This design was run with modified .lib files in place of the original ASAP7 PDK's. Gate delays, capacitances and power were changed (see the excerpt below), so these are not the results of the original ASAP7. The PDK's .lef, .gds and wire RC files are unchanged.

===== config.mk =====
export PLATFORM = asap7
export DESIGN_NAME = clock_divider
export DESIGN_NICKNAME = d
export VERILOG_FILES = /design/src/rtl/clock_divider_pkg.sv /design/src/rtl/clock_divider.sv
export SDC_FILE = /design/constraint.sdc
export NUM_CORES = 1
export LEC_CHECK = 0
export ABC_AREA = 1
export BUFFER_PORTS_ARGS = -buffer_cell BUFx2_ASAP7_75t_R
export CAP_MARGIN = 20
export CORE_AREA = 0.5 0.5 4.6 4.8
export CORNER = TC
export DETAILED_ROUTE_END_ITERATION = 8
export DIE_AREA = 0 0 5.1 5.3
export MAX_ROUTING_LAYER = M5
export RECOVER_POWER = 100
export SLEW_MARGIN = 10
export SYNTH_ARGS = -nofsm -noshare
export SYNTH_HDL_FRONTEND = slang
export SYNTH_SLANG_ARGS = --single-unit
export TC_NLDM_LIB_FILES = /design/modified/asap7sc7p5t_AO_RVT_TT_nldm_211120.lib /design/modified/asap7sc7p5t_INVBUF_RVT_TT_nldm_220122.lib /design/modified/asap7sc7p5t_OA_RVT_TT_nldm_211120.lib /design/modified/asap7sc7p5t_SIMPLE_RVT_TT_nldm_211120.lib /design/modified/asap7sc7p5t_SEQ_RVT_TT_nldm_220123.lib

===== constraint.sdc =====
# times in ps, capacitances in fF
create_clock -name clock -period 150 [get_ports clock]
set_input_delay 0 -clock clock [delete_from_list [all_inputs] [get_ports clock]]
set_output_delay 0 -clock clock [all_outputs]
set_load 2 [all_outputs]

===== src/rtl/clock_divider_pkg.sv =====
`default_nettype none
// ============================================================================
//  Module   : clock_divider_pkg
//  Brief    : Shared real-time-clock timing constants and the helpers used to
//             derive the divide ratio and counter width from them.
//  Revision : 1.0 - initial release
// ============================================================================
package clock_divider_pkg;

  // System clock feeding the RTC controller, in Hz.
  localparam int unsigned RTC_CLOCK_SPEED_HZ = 50_000_000;

  // Period of the RTC resolution tick, in ns.
  localparam int unsigned RTC_RESOLUTION_NS  = 100;

  // Nanoseconds per second; the product hz * ns must be a multiple of this.
  localparam longint unsigned NS_PER_S = 64'd1_000_000_000;

  // Counter width able to hold 0 .. div-1, never narrower than one bit.
  function automatic int unsigned rtc_cnt_width(input longint unsigned div);
    int unsigned w;
    w = $clog2(div);
    return (w < 1) ? 1 : w;
  endfunction

endpackage : clock_divider_pkg
`default_nettype wire


===== src/rtl/clock_divider.sv =====
`default_nettype none
// ============================================================================
//  Module   : clock_divider
//  Brief    : Divides the system clock by DIV = hz * res_ns / 1e9 and drives a
//             registered, free-running divided clock. High for floor(DIV/2)
//             cycles, low for the rest of each period.
//  Revision : 1.0 - initial release
// ============================================================================
module clock_divider
  import clock_divider_pkg::*;
#(
  parameter int unsigned CLOCK_SPEED_HZ = RTC_CLOCK_SPEED_HZ,
  parameter int unsigned RTC_RESOLUTION = RTC_RESOLUTION_NS
) (
  input  logic clock,
  input  logic reset,
  output logic clock_div
);

  // Product done in 64 bits: 50e6 * 100 already overflows 32 bits.
  localparam longint unsigned PRODUCT = 64'(CLOCK_SPEED_HZ) * 64'(RTC_RESOLUTION);
  localparam longint unsigned DIV_L   = PRODUCT / NS_PER_S;
  localparam int unsigned     DIV     = 32'(DIV_L);
  localparam int unsigned     HIGH    = DIV / 2;
  localparam int unsigned     CW      = rtc_cnt_width(DIV_L);

  // Counter compare values, sized to the counter to keep widths exact.
  localparam logic [CW-1:0]   LAST_C  = CW'(DIV - 1);
  localparam logic [CW-1:0]   HIGH_C  = CW'(HIGH);

  // Reject ratios that are fractional or too small to toggle.
  if ((PRODUCT % NS_PER_S) != 64'd0) begin : g_bad_ratio
    $error("clock_divider: CLOCK_SPEED_HZ*RTC_RESOLUTION is not a multiple of 1e9");
  end
  if (DIV_L < 64'd2) begin : g_bad_div
    $error("clock_divider: divide ratio must be at least 2");
  end

  logic [CW-1:0] cnt_q;
  logic [CW-1:0] cnt_d;
  logic          clock_div_q;
  logic          clock_div_d;

  // Next phase and next output level derived from the pre-edge phase.
  always_comb begin
    cnt_d       = cnt_q;
    clock_div_d = 1'b0;
    if (cnt_q == LAST_C) begin
      cnt_d = '0;
    end else begin
      cnt_d = cnt_q + CW'(1);
    end
    clock_div_d = (cnt_q < HIGH_C);
  end

  // Phase counter and output register; reset restarts the waveform.
  always_ff @(posedge clock) begin
    if (reset) begin
      cnt_q       <= '0;
      clock_div_q <= 1'b0;
    end else begin
      cnt_q       <= cnt_d;
      clock_div_q <= clock_div_d;
    end
  end

  assign clock_div = clock_div_q;

endmodule : clock_divider
`default_nettype wire


===== asap7_excerpts/config.mk =====
# Excerpt of asap7/config.mk
# The design's config.mk overrides what is set with ?=.
export DONT_USE_CELLS          = *x1p*_ASAP7* *xp*_ASAP7*
export DONT_USE_CELLS          += SDF* ICG*
export IO_PLACER_H             ?= M4
export IO_PLACER_V             ?= M5
export PLACE_DENSITY ?= 0.60
export MIN_ROUTING_LAYER       ?= M2
export MIN_CLK_ROUTING_LAYER   ?= M4
export MAX_ROUTING_LAYER       ?= M7

===== asap7_excerpts/tech.lef =====
# Excerpt of asap7/lef/asap7_tech_1x_201209.lef
LAYER M1
  TYPE ROUTING ;
  DIRECTION VERTICAL ;
  PITCH 0.036 ;
  WIDTH 0.018 ;
END M1
LAYER M2
  TYPE ROUTING ;
  DIRECTION HORIZONTAL ;
  WIDTH 0.018 ;
  PITCH 0.045 0.036 ;
END M2
LAYER M3
  TYPE ROUTING ;
  DIRECTION VERTICAL ;
  PITCH 0.036 ;
  WIDTH 0.018 ;
END M3
LAYER M4
  TYPE ROUTING ;
  DIRECTION HORIZONTAL ;
  PITCH 0.048 ;
  WIDTH 0.024 ;
END M4
LAYER M5
  TYPE ROUTING ;
  DIRECTION VERTICAL ;
  PITCH 0.048 ;
  WIDTH 0.024 ;
END M5
LAYER M6
  TYPE ROUTING ;
  DIRECTION HORIZONTAL ;
  PITCH 0.064 ;
  WIDTH 0.032 ;
END M6
LAYER M7
  TYPE ROUTING ;
  DIRECTION VERTICAL ;
  PITCH 0.064 ;
  WIDTH 0.032 ;
  TYPE ROUTING ;
  DIRECTION VERTICAL ;
END M7
# Excerpt of asap7/lef/asap7sc7p5t_28_R_1x_220121a.lef
SITE asap7sc7p5t
  CLASS CORE ;
  SIZE 0.054 BY 0.270 ;
END asap7sc7p5t

===== asap7_excerpts/setRC.tcl =====
# Excerpt of asap7/setRC.tcl
# kohm/um and fF/um, for estimates until the routed wires are extracted.
set_layer_rc -layer M2 -resistance 4.62311E-02 -capacitance 1.84542E-01
set_layer_rc -layer M3 -resistance 3.63251E-02 -capacitance 1.53955E-01
set_layer_rc -layer M4 -resistance 2.03083E-02 -capacitance 1.89434E-01
set_layer_rc -layer M5 -resistance 1.93005E-02 -capacitance 1.71593E-01
set_layer_rc -layer M6 -resistance 1.18619E-02 -capacitance 1.76146E-01
set_layer_rc -layer M7 -resistance 1.25311E-02 -capacitance 1.47030E-01
set_wire_rc -signal -resistance 3.23151E-02 -capacitance 1.73323E-01
set_wire_rc -clock -resistance 5.13971E-02 -capacitance 1.44549E-01

===== asap7_excerpts/modified/cells.lib =====
/* modified .lib: these are not the original PDK's values */
/* An excerpt, not the whole library; the values are the modified ones that the flow read. It holds,
   for a selection of cell families, the type with the most total area after synthesis of run 1. It
   also covers part of the worst setup path after synthesis of run 1. Delay tables are given for
   some arcs of that path, cut to the rows and columns near its slews and loads. Further tables are
   examples, with their first few index points only. Units and nominal conditions, the same in each
   file, are given once. Everything else is left out. */
/* /design/modified/asap7sc7p5t_AO_RVT_TT_nldm_211120.lib (modified) */
library (asap7sc7p5t_AO_RVT_TT_nldm_211120) {
  delay_model : table_lookup;
  capacitive_load_unit (1,ff);
  leakage_power_unit : "1pW";
  time_unit : "1ps";
  voltage_unit : "1V";
  nom_voltage : 0.7;
  lu_table_template (delay_template_7x7_x1) {
    variable_1 : input_net_transition;
    variable_2 : total_output_net_capacitance;
  }
  power_lut_template (power_template_7x7_x1) {
    variable_1 : input_transition_time;
    variable_2 : total_output_net_capacitance;
  }
  cell (AO21x1_ASAP7_75t_R) {
    area : 0.08748;
    leakage_power () {
      value : 86.1464;
    }
    pin (Y) {
      direction : output;
      function : "(A1 * A2) + (B)";
      internal_power () {
        related_pin : "B";
        when : "(!A1 * !A2)";
        rise_power (power_template_7x7_x1) {
          index_1 ("5, 10, 20");
          index_2 ("0.72, 1.44, 2.88");
          values ( \
            "0.0495253, 0.0515117, 0.053138", \
            "0.0474869, 0.0493611, 0.0510472", \
            "0.0454896, 0.0470693, 0.049197" \
          );
        }
      }
    }
    pin (A1) {
      direction : input;
      capacitance : 0.428139;
    }
    pin (A2) {
      direction : input;
      capacitance : 0.438915;
    }
    pin (B) {
      direction : input;
      capacitance : 0.439467;
    }
  }
  cell (AOI21x1_ASAP7_75t_R) {
    area : 0.11664;
    pin (Y) {
      direction : output;
      function : "(!A1 * !B) + (!A2 * !B)";
      timing () {
        related_pin : "A2";
        timing_sense : negative_unate;
        timing_type : combinational;
        cell_rise (delay_template_7x7_x1) {
          index_1 ("20, 40, 80");
          index_2 ("0.36, 0.72");
          values ( \
            "9.60121, 10.8696", \
            "12.0692, 13.6108", \
            "15.4343, 17.4961" \
          );
        }
      }
    }
    pin (A1) {
      direction : input;
      capacitance : 0.85664;
    }
    pin (A2) {
      direction : input;
      capacitance : 0.741733;
    }
    pin (B) {
      direction : input;
      capacitance : 0.873465;
    }
  }
}
/* /design/modified/asap7sc7p5t_INVBUF_RVT_TT_nldm_220122.lib (modified) */
library (asap7sc7p5t_INVBUF_RVT_TT_nldm_211120) {
  lu_table_template (delay_template_7x7_x1) {
    variable_1 : input_net_transition;
    variable_2 : total_output_net_capacitance;
  }
  cell (BUFx6f_ASAP7_75t_R) {
    area : 0.1458;
    leakage_power () {
      value : 270.12;
    }
    pin (Y) {
      direction : output;
      function : "A";
      timing () {
        related_pin : "A";
        timing_sense : positive_unate;
        timing_type : combinational;
        cell_rise (delay_template_7x7_x1) {
          index_1 ("5, 10");
          index_2 ("2.88, 5.76, 11.52");
          values ( \
            "20.1238, 23.4412, 29.2672", \
            "22.4953, 25.8059, 31.6402" \
          );
        }
      }
    }
    pin (A) {
      direction : input;
      capacitance : 0.962296;
    }
  }
  cell (INVx2_ASAP7_75t_R) {
    area : 0.05832;
    leakage_power () {
      value : 59.3444;
    }
    pin (Y) {
      direction : output;
      function : "!A";
      timing () {
        related_pin : "A";
        timing_sense : negative_unate;
        timing_type : combinational;
        cell_rise (delay_template_7x7_x1) {
          index_1 ("5, 10, 20");
          index_2 ("1.44, 2.88, 5.76");
          values ( \
            "7.72723, 11.2035, 18.0936", \
            "9.85243, 13.313, 20.1596", \
            "13.1741, 17.6348, 24.7288" \
          );
        }
      }
    }
    pin (A) {
      direction : input;
      capacitance : 1.27631;
    }
  }
}
/* /design/modified/asap7sc7p5t_OA_RVT_TT_nldm_211120.lib (modified) */
library (asap7sc7p5t_OA_RVT_TT_nldm_211120) {
  lu_table_template (delay_template_7x7_x1) {
    variable_1 : input_net_transition;
    variable_2 : total_output_net_capacitance;
  }
  cell (OA211x2_ASAP7_75t_R) {
    area : 0.11664;
    leakage_power () {
      value : 88.7298;
    }
    pin (Y) {
      direction : output;
      function : "(A1 * B * C) + (A2 * B * C)";
      timing () {
        related_pin : "A1";
        timing_sense : positive_unate;
        timing_type : combinational;
        cell_rise (delay_template_7x7_x1) {
          index_1 ("5, 10");
          index_2 ("1.44, 2.88, 5.76");
          values ( \
            "21.6208, 25.0617, 30.8065", \
            "22.7789, 26.224, 31.9621" \
          );
        }
      }
    }
    pin (A1) {
      direction : input;
      capacitance : 0.434402;
    }
    pin (A2) {
      direction : input;
      capacitance : 0.460048;
    }
    pin (B) {
      direction : input;
      capacitance : 0.350493;
    }
    pin (C) {
      direction : input;
      capacitance : 0.359964;
    }
  }
}
/* /design/modified/asap7sc7p5t_SIMPLE_RVT_TT_nldm_211120.lib (modified) */
library (asap7sc7p5t_SIMPLE_RVT_TT_nldm_211120) {
  lu_table_template (delay_template_7x7_x1) {
    variable_1 : input_net_transition;
    variable_2 : total_output_net_capacitance;
  }
  power_lut_template (power_template_7x7_x1) {
    variable_1 : input_transition_time;
    variable_2 : total_output_net_capacitance;
  }
  cell (AND3x1_ASAP7_75t_R) {
    area : 0.08748;
    leakage_power () {
      value : 105.798;
    }
    pin (Y) {
      direction : output;
      function : "(A * B * C)";
      timing () {
        related_pin : "A";
        timing_sense : positive_unate;
        timing_type : combinational;
        cell_rise (delay_template_7x7_x1) {
          index_1 ("5, 10");
          index_2 ("0.72, 1.44");
          values ( \
            "25.8458, 30.309", \
            "27.3748, 31.8939" \
          );
        }
      }
    }
    pin (A) {
      direction : input;
      capacitance : 0.619243;
    }
    pin (B) {
      direction : input;
      capacitance : 0.580666;
    }
    pin (C) {
      direction : input;
      capacitance : 0.579904;
    }
  }
  cell (NAND2x1_ASAP7_75t_R) {
    area : 0.08748;
    leakage_power () {
      value : 61.1278;
    }
    pin (Y) {
      direction : output;
      function : "(!A) + (!B)";
      timing () {
        related_pin : "B";
        timing_sense : negative_unate;
        timing_type : combinational;
        cell_fall (delay_template_7x7_x1) {
          index_1 ("40, 80");
          index_2 ("0.72, 1.44, 2.88");
          values ( \
            "17.6781, 23.1519, 31.7389", \
            "21.8941, 29.3014, 41.1279" \
          );
        }
      }
      internal_power () {
        related_pin : "B";
        rise_power (power_template_7x7_x1) {
          index_1 ("5, 10");
          index_2 ("0.72, 1.44, 2.88");
          values ( \
            "0.141543, 0.147174, 0.151734", \
            "0.135975, 0.140386, 0.145489" \
          );
        }
      }
    }
    pin (A) {
      direction : input;
      capacitance : 0.821852;
    }
    pin (B) {
      direction : input;
      capacitance : 0.821975;
    }
  }
  cell (NOR2x1_ASAP7_75t_R) {
    area : 0.08748;
    leakage_power () {
      value : 91.0897;
    }
    pin (Y) {
      direction : output;
      function : "(!A * !B)";
      timing () {
        related_pin : "B";
        timing_sense : negative_unate;
        timing_type : combinational;
        cell_rise (delay_template_7x7_x1) {
          index_1 ("40, 80, 160");
          index_2 ("1.44, 2.88");
          values ( \
            "28.3753, 38.7262", \
            "36.6376, 50.4581", \
            "47.0953, 65.9032" \
          );
        }
      }
    }
    pin (A) {
      direction : input;
      capacitance : 0.75102;
    }
    pin (B) {
      direction : input;
      capacitance : 0.762885;
    }
  }
}
/* /design/modified/asap7sc7p5t_SEQ_RVT_TT_nldm_220123.lib (modified) */
library (asap7sc7p5t_SEQ_RVT_TT_nldm_220123) {
  lu_table_template (delay_template_7x7) {
    variable_1 : input_net_transition;
    variable_2 : total_output_net_capacitance;
  }
  power_lut_template (passive_power_template_7x1) {
    variable_1 : input_transition_time;
  }
  cell (DFFHQNx1_ASAP7_75t_R) {
    area : 0.2916;
    leakage_power () {
      value : 135.545;
    }
    pin (QN) {
      direction : output;
      function : "IQN";
      timing () {
        related_pin : "CLK";
        timing_sense : non_unate;
        timing_type : rising_edge;
        cell_fall (delay_template_7x7) {
          index_1 ("5, 10");
          index_2 ("1.44, 2.88, 5.76");
          values ( \
            "67.3367, 78.3967, 94.9237", \
            "69.6474, 80.7085, 97.236" \
          );
        }
      }
    }
    pin (CLK) {
      direction : input;
      capacitance : 0.337063;
      internal_power () {
        when : "(!D * !QN)";
        fall_power (passive_power_template_7x1) {
          index_1 ("5, 10, 20");
          values ( \
            "0.395948, 0.393579, 0.389509" \
          );
        }
      }
    }
    pin (D) {
      direction : input;
      capacitance : 0.396764;
    }
    ff (IQN,IQNN) {
      clocked_on : "CLK";
      next_state : "!D";
    }
  }
}

Results with the modified .lib:
# --- Use of the excerpt's cells after synthesis of run 1 ---
synth_cells_by_type:
  columns: ["cell_type", "count", "total_area_um2"]
  rows:
  - ["DFFHQNx1", 4, 1.166]
  - ["AO21x1", 2, 0.175]
  - ["NAND2x1", 2, 0.175]
  - ["NOR2x1", 2, 0.175]
  - ["BUFx6f", 1, 0.146]
  - ["AOI21x1", 1, 0.117]
  - ["INVx2", 2, 0.117]
  - ["OA211x2", 1, 0.117]
  - ["AND3x1", 1, 0.087]
  - ["other types (2)", 3, 0.204]
  - ["all cells", 19, 2.479]

# --- Slew, load and delay along the worst setup path after synthesis of run 1 ---
# Ideal clock, no wire load.
synth_launch:
  path_type: "flip-flop to flip-flop"
  launch_clock_arrival_ps: 0.0
synth_arcs:
  columns: ["cell_type", "arc", "edge_in_out", "in_slew_ps", "fanout", "output_load_fF", "arc_delay_ps"]
  rows:
  - ["DFFHQNx1", "CLK->QN", "rise->fall", 0.0, 5, 3.86, 81.7]
  - ["NOR2x1", "B->Y", "fall->rise", 54.8, 2, 1.54, 32.3]
  - ["NAND2x1", "B->Y", "rise->fall", 40.1, 1, 0.74, 17.9]
  - ["AOI21x1", "A2->Y", "fall->rise", 20.6, 1, 0.40, 9.8]
synth_capture:
  arrival_time_ps: 141.6
  t_required_ps: 123.4
  slack_ps: -18.3

Results with the modified .lib:
==> results.md, run 1 <==
- DRT antenna net count: 0
- Die width: 5.10 um
- DR vias: 164
- Yosys top cell by area: DFFHQNx1
- Seq cells post-synth: 4
- Area contributors post-synth: DFFHQNx1 (47%), AO21x1 (7.1%), NAND2x1 (7.1%)
- Critical Path AT: 201 ps
- Final Critical Period: 169 ps
- Unrepaired setup endpoints after global routing: yes
- Drt via density: 2.83
- M3 Wirelength: 12 um
- Violated checks: setup timing
- Remaining DRCs: 0
- Worst slew margin: 81.4%
- Routability congestion estimate: 0.468
- Worst Reg-to-Reg Cells: 4
- Share of layout cells above drive strength 1: 46.4%
- Sequential fraction of the synthesis area: 47.1%
- Area share of the largest cell type after synthesis: 47.1%
- # diodes: 0
- Final setup vio count: 5
- PortBufs: 2
- Max Buffers Root-to-Sink: 2
- Number of CTS-inserted buffers: 3
- Setup slack after layout: -18.8 ps
- Hold Path Class: in -> reg
- # IOs: 3
- Setup crit end kind: flop
- WHS Path Cells: 5
- Nets: 32
- Row cnt: 15
- Mapped Nets: 21
- Worst Path Max Fanout: 4
- Synth warn: 1
- Worst Clk Skew: 1.63 ps
- Asr flop ratio synth: 0%
- Max Clock Freq: 5920 MHz
- WL M2: 13 um
- Synth Instances: 19
- Syn avg cell area: 0.130 um2
- P per Cell Area: 15300 nW/um2
- Most common cell in the synthesized netlist: DFFHQNx1
- Lkg Pwr: 1.87 nW
- Drt pass-1 iters: 1
- Grt ovf: 0
- Initial Util: 15.1%
- M4 WL: 1 um
- Netlist cell types: 11
- Avg WL per Cell: 0.534 um
- Die Y: 5.30 um
- Clock transition at the registers of the reported paths: 13 ps
- Synthesized area: 2.48 um2
- Routed Wire Length: 31 um
- Hold Fails Final Rpt: 0
- Crit path kind: reg -> reg
- CTS Sinks: 4
- Main flop type after synthesis: DFFHQNx1
- Max Cap Viol: 0
- Vias in the first global route: 153
- CTS tree: built
- Outcome: finished, violations left
- Place WS: -26.7 ps
- Insertion delay to the later sink of the worst-skew pair: 47 ps
- First-pass GRT wire length: 53 um
- Slew of the pin with the lowest slew margin: 59.4 ps
- Die area: 27.0 um2
- Final Cycle Share: 113%
- Fin Setup TNS: -61.2 ps
- H-tree level count: 1
- Global-route usage over all layers: 2.50%
- Core area: 16.4 um2
- Fin Hold WS: 20.7 ps
- Drt first-iter violations: 0
- Flop2flop setup slack: -19 ps
- Post-DP HPWL: 22.8 um
- Worst path required time: 182 ps
- Pins Over Slew Limit: 0
- Pin count of the biggest net entering global routing: 6
- Crit start category: flop
- Area Growth Syn to Fin: 63.5%
- VDD IR max: 1.34 mV
- Post-layout util: 24.7%
- Root Buffer: BUFx2
layer usage:
layer	GRT usage [%]	part of all wire, %
M2	3.40	42
M3	2.82	39
M4	0.531	3.2
M5	3.00	9.7
M6	-	0
M7	-	0
registers in the layout, indices dropped and copies added (netlist names):
register / count
cnt_q: 3
clock_div: 1
worst paths after layout:
check / start / to
min reg2reg: cnt_q[2] / cnt_q[2]
min: reset / cnt_q[1]
max: cnt_q[1] / cnt_q[2]
max reg2reg: cnt_q[1] / cnt_q[2]
what timing repair did:
item	CTS	global route
endpoints found under the setup margin	3	5
resized for setup	2	0
pin swaps	2	4
setup buffers	1	1
hold endpoints to repair	4	1
hold buffers	2	1
layout make-up:
class                      count  area (um2)
sequential                     4        1.17
multi-input combinational     10       0.962
timing repair buffer           7       0.612
tap                           30       0.875
inverter                       4       0.219
clock buffer                   3       0.219
fill                          88        12.3
where the power goes:
| group | total [W] | internal (W) | switching, W |
|---|---|---|---|
| clock | 0.0000234 | 0.0000128 | 0.0000106 |
| combinational | 0.0000109 | 0.00000545 | 0.00000544 |
| sequential | 0.0000276 | 0.0000246 | 0.00000296 |
| total | 0.0000619 | 0.0000428 | 0.0000190 |
cell usage in the layout, fill, tap and decap left out, types with 2 or more instances in the layout:
master,instances
AO21x1,2
BUFx2,7
BUFx3,2
DFFHQNx1,4
INVx1,2
NAND2x1,2
NOR2x1,2
kinds of logic after synthesis:
group | synth area share [%]
simple gates | 17.6
flops | 47.1
buf+inv | 14.1
compound gates | 21.2
per-stage QoR:
step	cells	total power, W	cell area, um2
final	58	0.0000619	4.05
after global routing	58	0.0000653	4.05
after CTS	56	0.0000617	3.89
after detailed placement	50	0.0000357	3.35
after global placement	50	0.0000357	3.35
after floorplan	19	0.0000351	2.48
critical path, stage by stage (launching register included):
cell and delay, ps:
DFFHQNx1 85, BUFx6f 37, INVx3 8, AO21x1 16, AOI21x1 8
Power figures use the tool's default switching activity.
==> run 2: changes to the inputs <==
--- a/config.mk
+++ b/config.mk
@@ -5,7 +5,6 @@
 export SDC_FILE = /design/constraint.sdc
 export NUM_CORES = 1
 export LEC_CHECK = 0
-export ABC_AREA = 1
 export BUFFER_PORTS_ARGS = -buffer_cell BUFx2_ASAP7_75t_R
 export CAP_MARGIN = 20
 export CORE_AREA = 0.5 0.5 4.6 4.8
Results with the modified .lib:
==> run 2 against run 1 <==
  * The run still ends with setup timing unresolved
  * Via count down 15%
  * Total power up 8.7%
  * Cell count down 8.6%
  * Register-to-register slack worse by 9 ps
  * Flip-flop and latch count unchanged
  * Critical endpoint unchanged
  * Largest power group unchanged
==> results.md, run 2 <==
- Area share of the largest cell type after synthesis: 46.2%
- Max Buffers Root-to-Sink: 2
- First-pass GRT wire length: 46 um
- P per Cell Area: 17900 nW/um2
- M4 Use GR: 1.06%
- Hold Path Class: in -> reg
- DRT antenna net count: 0
- Global routing's busiest layer: M2
- CTS tree: built
- Drt pass-1 iters: 3
- Synth Instances: 17
- Seq cells post-synth: 4
- Number of CTS-inserted buffers: 3
- DR vias: 139
- Routed Wire Length: 29 um
- Unrepaired setup endpoints after global routing: yes
- Commonest cells in the netlist: DFFHQNx1 (4), INVx1 (3), BUFx6f (2), OA211x2 (2)
- Row cnt: 15
- Worst Clk Skew: 1.34 ps
- CTS Sinks: 4
- Worst Path Max Fanout: 4
- Outcome: finished, violations left
- PortBufs: 2
- Pins Over Slew Limit: 0
- Grt ovf: 0
- Main flop type after synthesis: DFFHQNx1
- Yosys top cell by area: DFFHQNx1
- Most common cell in the synthesized netlist: DFFHQNx1
- Setup Buffers After CTS: 0
- Netlist cell types: 10
- Asr flop ratio synth: 0%
- Crit path kind: reg -> reg
- Synthesized area: 2.52 um2
- Vias in the first global route: 129
- Crit start category: flop
- Max Clock Freq: 5630 MHz
- Max Cap Viol: 0
- Final Cycle Share: 119%
- Final Critical Period: 178 ps
- M4 WL: 1 um
- M3 Wirelength: 11 um
- Setup slack after layout: -27.8 ps
- Worst path required time: 181 ps
- Register name with the most flops: cnt_q
- Remaining DRCs: 0
- Clock transition at the registers of the reported paths: 12 ps
- Largest stage delay on the critical path: 86 ps
- Die width: 5.10 um
- # diodes: 0
- Insertion delay to the later sink of the worst-skew pair: 46 ps
- Most frequent cells in the layout: BUFx2 (5), DFFHQNx1 (4), BUFx3 (4)
- # IOs: 3
- Setup crit end kind: flop
- Syn avg cell area: 0.148 um2
- Die area: 27.0 um2
- Avg WL per Cell: 0.547 um
- Hold Fails Final Rpt: 0
- Sequential fraction of the synthesis area: 46.2%
- Routing usage on M2: 3.08%
- Nets: 27
- Drt via density: 2.62
- Pin count of the biggest net entering global routing: 5
- Core area: 16.4 um2
- Root Buffer: BUFx2
- Fin Setup TNS: -95.1 ps
- Post-DP HPWL: 21.6 um
- Initial Util: 15.4%
- Fill cell count: 86
- Most common cell after layout, fill and taps aside: BUFx2
- Fin Hold WS: 15.5 ps
- Slew of the pin with the lowest slew margin: 62.9 ps
- Routability congestion estimate: 0.461
- Synth warn: 1
- GR M3 Demand/Resource: 2.33%
- Critical Path AT: 209 ps
- Share of layout cells above drive strength 1: 60.9%
- Worst slew margin: 80.3%
- Die Y: 5.30 um
- CP max-delay cell: DFFHQNx1
- WL M2: 12 um
- Violated checks: setup timing
- Area contributors post-synth: DFFHQNx1 (46%), BUFx6f (12%), OA211x2 (9.2%)
- Drt first-iter violations: 4
- Global-route usage over all layers: 2.39%
- Final setup vio count: 4
- Area Growth Syn to Fin: 49.2%
- Max reg flops: 3
- H-tree level count: 1
- Mapped Nets: 19
- Crit path cell chain: BUFx3 > OAI21x1 > OA211x2
- Lkg Pwr: 1.81 nW
- VDD IR max: 1.80 mV
run 2: path summary, 6_finish.rpt:
| kind | slack [ps] | depth (start not counted) | startpoint | to |
|---|---|---|---|---|
| setup / recovery | -28 | 3 | cnt_q[1] | cnt_q[2] |
| hold / removal | 15 | 4 | reset | clock_div |
| setup reg to reg | -28 | 3 | cnt_q[1] | cnt_q[2] |
| hold reg to reg | 94 | 1 | cnt_q[2] | clock_div |
run 2: kinds of logic after synthesis:
family | count (synthesis) | share of synthesized area (%)
AO/OA/AOI/OAI | 3 | 13.9
buffers and inverters | 6 | 19.7
flip-flops | 4 | 46.2
AND/OR/NAND/NOR | 2 | 6.94
XOR/XNOR | 2 | 13.3
run 2: routing by layer:
layer,vias up,part of all wire [%]
M1,61,-
M2,70,41
M3,5,38
M4,3,3.4
M5,0,10
M6,0,0
M7,-,0
run 2: worst max-delay path, delay by kind of cell (launching register included):
family	cells	cell delay [ps]
flops	1	86
compound gates	2	33
buf+inv	1	44
run 2: metrics by stage:
stage	instances	power [W]	utilization (%)	setup slack, ps	cell area, um2
final	53	0.0000672	22.9	-27.8	3.76
after global routing	53	0.0000708	22.9	-32.1	3.76
after CTS	53	0.0000674	22.8	-27.9	3.75
after detailed placement	49	0.0000446	21.0	-31.8	3.44
after global placement	49	0.0000444	21.0	-30.4	3.44
after floorplan	17	0.0000432	-	-29.7	2.52
run 2: final cells by class:
type	count	area (um2)	share of cell area, %
clock buffer	3	0.219	5.81
inverter	3	0.146	3.88
multi-input combinational	7	0.860	22.9
sequential	4	1.17	31.0
tap	30	0.875	23.3
timing repair buffer	6	0.496	13.2
run 2: repair_timing:
item,in CTS,in global routing
endpoints found under the hold margin,2,0
endpoints found under the setup margin,5,5
pin swaps,1,1
gates resized for setup,1,1
hold buffers,1,0
run 2: report_power, final:
part	switching (W)	internal, W	leakage, nW
Combinational	0.00000608	0.00000895	1.14
Clock	0.00000955	0.0000127	0.135
Sequential	0.00000382	0.0000261	0.536
Total	0.0000195	0.0000478	1.81
==> run 3: changes to the inputs <==
==> constraint.sdc (replaced) <==
# times in ps, capacitances in fF
create_clock -name clock -period 209 [get_ports clock]
set_input_delay 0 -clock clock [delete_from_list [all_inputs] [get_ports clock]]
set_output_delay 0 -clock clock [all_outputs]
set_load 2 [all_outputs]
Results with the modified .lib:
==> run 3 against run 2 <==
  * The run now ends clean
  * Setup slack improved by 61 ps
  * Clock skew rose by 0.23 ps
  * Final area fell by 5.8%
  * Fmax rose by 1.0%
  * Clock power fell by 26%
  * Sequential share of layout area rose by 1.9 points
  * Die area did not move
  * Combinational power fell by 44%
  * Largest cell class unchanged
  * Largest power group unchanged
==> results.md, run 3 (same netlist as run 2, synthesis figures left out) <==
- Worst path required time: 241 ps
- Worst Reg-to-Reg Cells: 3
- Post-layout util: 21.6%
- Die Y: 5.30 um
- Hold Path Origin: reset
- Register name with the most flops: cnt_q
- M4 WL: 1 um
- Hold Path Class: in -> reg
- Routed Wire Length: 26 um
- Pin count of the biggest net entering global routing: 5
- Setup crit end kind: flop
- Clock transition at the registers of the reported paths: 12 ps
- Max reg flops: 3
- Hold Fails Final Rpt: 0
- Most common cell after layout, fill and taps aside: BUFx2
- Worst slew margin: 80.8%
- H-tree level count: 1
- Fin Hold WS: 13.0 ps
- Row cnt: 15
- Root Buffer: BUFx2
- Die area: 27.0 um2
- Highest Signal Layer: M5
- Outcome: completed
- Most frequent cells in the layout: BUFx2 (7), DFFHQNx1 (4), INVx1 (3)
- Max Clock Freq: 5680 MHz
- Comb pwr share: 18.1%
- # resized after CTS: 0
- Vias in the first global route: 112
- Remaining DRCs: 0
- Overall power: 0.0000466 W
- Share of layout cells above drive strength 1: 52.4%
- Global-route usage over all layers: 2.11%
- Die width: 5.10 um
- Hold Buf Count CTS: 1
- M3 Wirelength: 9 um
- Worst Clk Skew: 1.57 ps
- Max Buffers Root-to-Sink: 2
- Final setup vio count: 0
- P per Cell Area: 13100 nW/um2
- Initial Util: 15.4%
- Final Critical Period: 176 ps
- Part of the power in the clock network: 35.4%
- Internal: 0.0000328 W
- Insertion delay to the later sink of the worst-skew pair: 46 ps
- Psw: 0.0000138 W
- Core area: 16.4 um2
- Crit path kind: reg -> reg
- Setup Buffers After CTS: 0
- DRT antenna net count: 0
- Unrepaired setup endpoints after global routing: no
- Largest stage delay on the critical path: 82 ps
- CTS Sinks: 4
- WHS Path Cells: 4
- CP max-delay cell: DFFHQNx1
- # diodes: 0
- Slew of the pin with the lowest slew margin: 61.6 ps
- Nets: 25
- Post-DP HPWL: 19 um
- Post-route insts no fill: 51
- Pins Over Slew Limit: 0
- Crit start category: flop
- Drt pass-1 iters: 2
- Fill cell count: 90
- Crit path cell chain: BUFx2 > OAI21x1 > OA211x2
- # IOs: 3
- Drt via density: 2.67
- First-pass GRT wire length: 42 um
- Final Cycle Share: 84.2%
- PortBufs: 2
- WL M2: 11 um
- Grt ovf: 0
- Fin Setup TNS: 0 ps
- DR vias: 136
- Avg WL per Cell: 0.510 um
- Placed cell count: 47
- Lkg Pwr: 1.56 nW
- CTS tree: built
- Drt first-iter violations: 3
- Routability congestion estimate: 0.464
- Critical path startpoint: cnt_q[1]
- Sw frac: 29.7%
- Critical Path AT: 208 ps
- Sequential Power Share: 46.4%
- Reg2Reg Launch Point: cnt_q[1]
- Max Cap Viol: 0
- Area Growth Syn to Fin: 40.5%
- VDD IR max: 1.40 mV
- Worst Path Max Fanout: 3
- Number of CTS-inserted buffers: 3
-- run 3: cell count changes in the layout (fill, tap and decap cells not counted) --
| cell | previous run | this run |
|---|---|---|
| BUFx3 | 4 | 0 |
| BUFx2 | 5 | 7 |
| INVx1 | 2 | 3 |
| INVx2 | 1 | 0 |
-- run 3: cell type report --
class                           instances  area, um2  share of cell area, %
Clock buffer                            3      0.219                   6.17
Tap cell                               30      0.875                   24.7
Inverter                                3      0.131                   3.70
Timing Repair Buffer                    4      0.292                   8.23
Multi-Input combinational cell          7      0.860                   24.3
Sequential cell                         4       1.17                   32.9
-- run 3: power by group through the flow --
stage | Combinational (W) | Sequential, W | Clock (W)
2_1_floorplan | 0.00000996 | 0.0000211 | 0
3_3_place_gp | 0.00000836 | 0.0000221 | 0
3_5_place_dp | 0.00000847 | 0.0000220 | 0
4_1_cts | 0.00000868 | 0.0000217 | 0.0000168
5_1_grt | 0.00000901 | 0.0000219 | 0.0000180
6_report | 0.00000844 | 0.0000216 | 0.0000165
-- run 3: path summary, 6_finish.rpt --
| path | end | slack [ps] |
|---|---|---|
| hold / removal | clock_div | 13 |
| setup / recovery | cnt_q[2] | 33 |
| setup reg to reg | cnt_q[2] | 33 |
| hold reg to reg | cnt_q[2] | 91 |
-- run 3: worst max-delay path: cells and delay by family, from the launching register on --
kind / cells / cell delay (ps)
DFF: 1 / 82
AOI/OAI and AO/OA: 2 / 33
buffers and inverters: 1 / 47
-- run 3: through the flow --
stage	area, um2	setup WS, ps
4_1_cts	3.56	35.8
5_1_grt	3.54	28.9
3_3_place_gp	3.27	31.3
3_5_place_dp	3.27	31.4
2_1_floorplan	2.52	29.1
6_report	3.54	33.0
-- run 3: layer usage --
metal / track usage (%) / vias to the layer above
M1: - / 58
M2: 3.72 / 62
M3: 1.35 / 9
M4: 0.531 / 7
M5: 3.00 / 0
M6: - / 0
M7: - / -
